## src/rtl/ges_event_counter.sv

```systemverilog
// Gesture event counter: turns the one-hot gesture flag byte from the I2C
// reader into single accepted events with hold-off repeat rejection, and
// keeps a two-digit BCD counter (tens/units) for the display and beeper.
module ges_event_counter #(
  parameter int unsigned HOLDOFF_CYC = 25_000_000,
  parameter int unsigned INIT_TENS   = 0,
  parameter int unsigned INIT_UNITS  = 0
) (
  input  logic       sys_clk,
  input  logic       sys_rst_n,
  input  logic [7:0] po_data,
  input  logic       clr,
  output logic [3:0] cnt_num,
  output logic [3:0] cnt_unit,
  output logic [3:0] ges_code,
  output logic       evt_pulse,
  output logic       busy
);

  typedef enum logic {
    S_IDLE = 1'b0,
    S_HOLD = 1'b1
  } state_t;

  localparam logic [24:0] HOLD_LAST = 25'(HOLDOFF_CYC - 1);
  localparam logic [3:0]  INIT_T    = 4'(INIT_TENS);
  localparam logic [3:0]  INIT_U    = 4'(INIT_UNITS);

  state_t      r_state;
  state_t      w_state_nxt;
  logic [7:0]  r_ges_reg;
  logic [7:0]  r_ges_prev;
  logic [24:0] r_hold_cnt;
  logic [3:0]  r_tens;
  logic [3:0]  r_units;
  logic [3:0]  r_ges_code;
  logic        r_evt;
  logic        r_busy;

  logic        w_valid;
  logic        w_detect;
  logic        w_accept;
  logic        w_hold_done;
  logic [3:0]  w_tens_nxt;
  logic [3:0]  w_units_nxt;

  // Two-stage input pipeline: current and previous sampled gesture byte
  always_ff @(posedge sys_clk or negedge sys_rst_n) begin
    if (!sys_rst_n) begin
      r_ges_reg  <= '0;
      r_ges_prev <= '0;
    end else begin
      r_ges_reg  <= po_data;
      r_ges_prev <= r_ges_reg;
    end
  end

  // A gesture is valid only when exactly one of the four low flags is set
  always_comb begin
    w_valid = 1'b0;
    case (r_ges_reg)
      8'h01, 8'h02, 8'h04, 8'h08: w_valid = 1'b1;
      default:                    w_valid = 1'b0;
    endcase
  end

  assign w_detect    = w_valid && (r_ges_reg != r_ges_prev);
  assign w_hold_done = (r_hold_cnt == HOLD_LAST);

  // FSM state register
  always_ff @(posedge sys_clk or negedge sys_rst_n) begin
    if (!sys_rst_n) r_state <= S_IDLE;
    else            r_state <= w_state_nxt;
  end

  // FSM next state; detects while holding off are simply dropped
  always_comb begin
    w_state_nxt = r_state;
    w_accept    = 1'b0;
    case (r_state)
      S_IDLE: begin
        if (w_detect) begin
          w_state_nxt = S_HOLD;
          w_accept    = 1'b1;
        end
      end
      S_HOLD: begin
        if (w_hold_done) w_state_nxt = S_IDLE;
      end
      default: w_state_nxt = S_IDLE;
    endcase
  end

  // Hold-off counter, event strobe, latched gesture code and busy flag
  always_ff @(posedge sys_clk or negedge sys_rst_n) begin
    if (!sys_rst_n) begin
      r_hold_cnt <= '0;
      r_evt      <= 1'b0;
      r_ges_code <= '0;
      r_busy     <= 1'b0;
    end else if (w_accept) begin
      r_hold_cnt <= '0;
      r_evt      <= 1'b1;
      r_ges_code <= r_ges_reg[3:0];
      r_busy     <= 1'b1;
    end else begin
      r_evt <= 1'b0;
      if (r_state == S_HOLD) begin
        if (w_hold_done) begin
          r_hold_cnt <= '0;
          r_busy     <= 1'b0;
        end else begin
          r_hold_cnt <= r_hold_cnt + 25'd1;
        end
      end
    end
  end

  // BCD counter update; clr wins over an op but the event itself still stands
  always_comb begin
    w_tens_nxt  = r_tens;
    w_units_nxt = r_units;
    if (clr) begin
      w_tens_nxt  = INIT_T;
      w_units_nxt = INIT_U;
    end else if (w_accept) begin
      case (r_ges_reg[3:0])
        4'h1: begin
          if (r_units == 4'd9) begin
            w_units_nxt = 4'd0;
            w_tens_nxt  = (r_tens == 4'd9) ? 4'd0 : r_tens + 4'd1;
          end else begin
            w_units_nxt = r_units + 4'd1;
          end
        end
        4'h2: begin
          if (r_units == 4'd0) begin
            w_units_nxt = 4'd9;
            w_tens_nxt  = (r_tens == 4'd0) ? 4'd9 : r_tens - 4'd1;
          end else begin
            w_units_nxt = r_units - 4'd1;
          end
        end
        4'h4:    w_tens_nxt = (r_tens == 4'd9) ? 4'd0 : r_tens + 4'd1;
        4'h8:    w_tens_nxt = (r_tens == 4'd0) ? 4'd9 : r_tens - 4'd1;
        default: ;
      endcase
    end
  end

  // BCD digit registers
  always_ff @(posedge sys_clk or negedge sys_rst_n) begin
    if (!sys_rst_n) begin
      r_tens  <= INIT_T;
      r_units <= INIT_U;
    end else begin
      r_tens  <= w_tens_nxt;
      r_units <= w_units_nxt;
    end
  end

  assign cnt_num   = r_tens;
  assign cnt_unit  = r_units;
  assign ges_code  = r_ges_code;
  assign evt_pulse = r_evt;
  assign busy      = r_busy;

endmodule

```

## config.mk

```make
export PLATFORM = asap7
export DESIGN_NAME = ges_event_counter
export DESIGN_NICKNAME = d
export VERILOG_FILES = /design/src/rtl/ges_event_counter.sv
export SDC_FILE = /design/constraint.sdc
export NUM_CORES = 1
export LEC_CHECK = 0
export BUFFER_PORTS_ARGS = -buffer_cell BUFx2_ASAP7_75t_R
export CORE_AREA = 1 1 15.9 10.2
export CORNER = TC
export DETAILED_ROUTE_END_ITERATION = 16
export DIE_AREA = 0 0 16.9 11.2
export PLACE_DENSITY = 0.57
export SLEW_MARGIN = 30
export SYNTH_ARGS = -nofsm -noshare
export SYNTH_HDL_FRONTEND = slang
export SYNTH_SLANG_ARGS = --single-unit
```

## constraint.sdc

```tcl
# times in ps, capacitances in fF
create_clock -name sys_clk -period 408 [get_ports sys_clk]
set_clock_uncertainty 15 [all_clocks]
set_input_delay 81.6 -clock sys_clk [delete_from_list [all_inputs] [get_ports sys_clk]]
set_output_delay 81.6 -clock sys_clk [all_outputs]
set_load 2 [all_outputs]
```

---- Word-level counts from Yosys, hierarchy flattened ----
Cells that the tools add are included.
cells by class
  add/subtract/negate cells ............... 5
  eq/ne operators ......................... 14
  reduce and logical (&&, ||, !) cells .... 12
  bitwise operators ....................... 1
  muxes and demuxes ....................... 24
operators with widths
  cell                     number
  $mux W25                 3
  $mux W4                  10
  $add A25 B1 Y25 const B  1
  $eq A25 B25 Y1 const B   1
  $pmux W4 S4              1
  $eq A4 B4 Y1 const B     3
  $add A4 B1 Y4 const B    2
  $eq A8 B1 Y1 const B     1
  $eq A8 B2 Y1 const B     1
  $eq A8 B3 Y1 const B     1
  $eq A8 B4 Y1 const B     1
  $logic_not A4 Y1         2
  $mux W1                  8
  $ne A8 B8 Y1             1
  $pmux W4 S2              1
  $sub A4 B1 Y4 const B    2
  $ne A3 B3 Y1 const B     2
  $reduce_bool A2 Y1       3
  $reduce_bool A5 Y1       1
  $eq A4 B1 Y1 const B     1
  $eq A4 B2 Y1 const B     1
  $eq A4 B3 Y1 const B     1
  $reduce_and A2 Y1        2
  $reduce_and A4 Y1        1
  other kinds (5)          5
word-level totals
  output and inout port bits .............. 14
  logic and storage cells ................. 65
  input bits .............................. 11
  bits in registers ....................... 56

---- Longest topological paths before layout ----
  word-level depth ........................ 8
  gate-level depth with buffers ........... 8
  mapped depth without buffers ............ 7

---- Worst setup path before layout ----
OpenSTA, ideal clock, no wires.
  path kind ............................... flip-flop to flip-flop
  start ................................... register r_hold_cnt[3]
  end ..................................... register r_hold_cnt[21]
  data arrival time ....................... 329.0 ps
  cell stages (with the launch flop) ...... 7
  path slack .............................. 35.6 ps
  period minus slack after synthesis ...... 372.4 ps
  path buffers ............................ 0
  data required time ...................... 364.7 ps
  setup time .............................. 28.3 ps
  cell sequence ........................... DFFASRHQNx1 -> OR4x1 -> OR3x2 -> OR4x1 -> OR5x1 -> OR3x1 -> AOI22x1
between the ends
  longest elaborated chain between the ends .. 4
RTL lines
  element                                                   RTL line  text
  start: declaration                                        33        logic [24:0] r_hold_cnt;
  start signal: assignment                                  113       r_hold_cnt <= r_hold_cnt + 25'd1;
  $add A25 B1 Y25 / $eq A25 B25 Y1 (equally long branches)  113, 68
  $mux W25 *                                                109       if (w_hold_done) begin
  $mux W25 *                                                108       if (r_state == S_HOLD) begin
  $mux W25 *                                                101       end else if (w_accept) begin
Every way passes the cells marked *; elsewhere a longest branch is shown, timed or not. The select of a mux whose other input is x is not followed.
A chain may end at the register's enable or synchronous reset.

---- Worst setup path after layout ----
  start ................................... register r_hold_cnt[3]
  end ..................................... register r_hold_cnt[15]
The elaborated chain is that of the path after synthesis.

==> impl_metrics.py <==
metrics = {
    "pwr": {
        "irDropWorstVdd_uv": 1880,
        "p_seq_frac": 0.446,
        "pwr-share-clk": 0.261,
        "switchingPower_uw": 121,
        "p_per_area_mw_per_mm2": 6320,
        "internal-power_uw": 214,
        "power_frac_comb": 0.293,
        "power_uw": 334,
        "p_leak_nw": 37.4,
        "swShare": 0.361,
    },
    "drt": {
        "drt-initial-drc-count": 44,
        "m2_length_um": 423,
        "wl_um": 886,
        "wire_per_inst_um": 1.93,
        "vias": 3154,
        "final_antenna_net_count": 0,
        "wl_m4_um": 76,
        "dr.pass1.iters": 3,
        "drc": 0,
        "drt-vias-per-instance": 6.86,
        "wl_m3_um": 368,
    },
    "layout": {
        "largest_reg_flops": 25,
        "final_area_um2": 53.0,
        "drive_gt1_frac": 0.294,
        "fin_util": 0.400,
        "final_nets": 404,
        "fin_cells": 460,
        "area_growth_pct": 16.3,
        "n_antenna_cell": 0,
    },
    "grt": {
        "grt_use_total": 0.0592,
        "globalRouteOverflowTotal": 0,
        "first_global_vias": 2765,
        "grt_start_max_net_pins": 31,
        "grt_pass1_wl_mm": 1.41,
    },
    "floorplanning": {
        "io_pins": 25,
        "dieHeight_um": 11.2,
        "die_area_um2": 189,
        "fp.dieW_um": 16.9,
        "rows": 33,
        "design.core.area_um2": 132,
        "initial_utilization": 0.344,
    },
    "synthesis": {
        "yosysWarnings": 1,
        "synth_commonest_cells": "DFFASRHQNx1, INVx1, AND3x1, NAND2x1, AND4x1",
        "seq_area_frac_synth": 0.466,
        "postSynthAreaPerCell_um2": 0.150,
        "ys.flop_type": "DFFASRHQNx1",
        "synth_async_sr_flop_share": 1.00,
        "synth_cells": 303,
        "yosys.cell_count.top_type": "DFFASRHQNx1",
        "yosys.area.top_type": "DFFASRHQNx1",
        "synth_area_leaders": "DFFASRHQNx1, XNOR2x2, AND4x1",
        "yosysUniqueCellTypes": 33,
        "synth-seq-cells": 56,
        "synth_area_um2": 45.5,
        "synth_top_area_frac": 0.466,
    },
    "worst_setup_path": {
        "crit_type": "register to register",
        "critPathLaunchType": "register",
        "crit_arrival_ps": 401,
        "worst_path_max_delay_cell": "DFFASRHQNx1",
        "end_kind": "register",
        "path_common_cell": "OR4x1",
        "crit_path_max_fanout": 4,
        "cp_top_family": "simple AND/OR/NAND/NOR gates",
        "crit_buf_inv": 1,
        "cpPeakStageDelay_ps": 77,
        "required_ps": 441,
        "cp_cell_sequence": "OR4x1 -> OR3x2 -> OR4x1 -> BUFx3 -> OR4x2 -> XOR2x2 -> AND2x2",
    },
    "timing": {
        "post-route-period-util": 0.901,
        "drv_slew": 0,
        "hold_violations": 0,
        "fin_tns_setup_ps": 0,
        "tightest_slew_ps": 140,
        "finalSetupViolations": 0,
        "fin_crit_ps": 368,
        "setup_ws_ps": 40.3,
        "fmax_ghz": 2.72,
        "relSlewSlack": 0.564,
        "hold_ws_ps": 17.5,
        "rsz0062_at_grt": "false",
    },
    "clocking": {
        "cts-root-buf": "BUFx4",
        "clkLatencyLatePin_ps": 61,
        "cts_sinks": 56,
        "cts_tree": "done",
        "cts_setup_buffers": 0,
        "clkTransAtPathRegs_ps": 31,
        "cts_resized": 0,
        "cts_max_level": 2,
        "clk_path_buf_depth": 2,
        "cts_made_buffers": 5,
    },
    "placement": {
        "post-place-cells": 444,
        "port-buffer-count": 24,
        "finalWeightedCongestion": 0.548,
        "placed_cell_area_um2": 51.5,
        "pre_cts_slack_ps": 46.6,
        "hpwl_um": 668,
    },
    "min_path": {
        "hold_class": "primary input to register",
    },
    "flow_run": {
        "max_cap_violations": 0,
    },
    "outcome": {
        "status": "complete, no violations",
    },
}
[worst reg2reg max path: stages (launching register included)]
cell and delay, ps:
DFFASRHQNx1 77, OR4x1 53, OR3x2 42, OR4x1 43
BUFx3 25, OR4x2 47, XOR2x2 35, AND2x2 20
[cells in the final DEF (no fill, tap or decap), types with 12 or more instances in the layout]
| master | n |
|---|---|
| XNOR2x2 | 15 |
| NOR2x1 | 13 |
| BUFx2 | 32 |
| AND2x2 | 12 |
| TIEHIx1 | 56 |
| AND3x1 | 17 |
| DFFASRHQNx1 | 56 |
| AND4x1 | 16 |
| NAND2x1 | 17 |
| OA21x2 | 13 |
| OR3x1 | 15 |
| INVx1 | 31 |
| AO21x1 | 13 |
[power groups by stage]
stage / logic (mW) / clock network, mW / registers (mW)
2_1_floorplan: 0.0793 / 0 / 0.150
3_3_place_gp: 0.0964 / 0 / 0.152
3_5_place_dp: 0.0967 / 0 / 0.153
4_1_cts: 0.0977 / 0.0890 / 0.149
5_1_grt: 0.103 / 0.0930 / 0.150
6_report: 0.0981 / 0.0871 / 0.149
[layout make-up]
cell class / count / area [um2]
Fill cell: 642 / 79.4
Clock inverter: 2 / 0.175
Tap cell: 66 / 1.92
Tie cell: 56 / 2.45
Inverter: 32 / 1.41
Multi-Input combinational cell: 201 / 21.9
Clock buffer: 6 / 0.685
Sequential cell: 56 / 21.2
Timing Repair Buffer: 41 / 3.18
[metal layers]
metal | GRT usage | up-vias | share of wire
M2 | 0.166 | 1808 | 0.48
M3 | 0.0941 | 156 | 0.42
M5 | 0.0129 | 0 | 0.018
M6 | 0 | 0 | 0
M4 | 0.0194 | 16 | 0.086
M1 | - | 1174 | -
M7 | 0 | - | 0
[final timing paths]
path | slack (ps) | endpoint | start | depth (start not counted)
worst max-delay path | 40 | r_hold_cnt[15] | r_hold_cnt[3] | 7
worst min-delay path | 18 | cnt_unit[1] | clr | 2
worst max register to register | 40 | r_hold_cnt[15] | r_hold_cnt[3] | 7
worst min register to register | 41 | r_ges_prev[4] | r_ges_reg[4] | 1
max in group asynchronous | 263 | r_hold_cnt[22] | sys_rst_n | 2
min in group asynchronous | 22 | r_ges_prev[5] | sys_rst_n | 1
[logic make-up after synthesis]
family,synth area share
AND/OR/NAND/NOR,0.257
AO/OA/AOI/OAI,0.153
flip-flops,0.466
buffers and inverters,0.0519
XOR/XNOR,0.0704
other,0.000961
[timing repair]
action	4_1_cts	5_1_grt
hold endpoints to repair	4	4
setup endpoints to repair	0	0
hold buffers	4	4
Power figures use the tool's default switching activity.
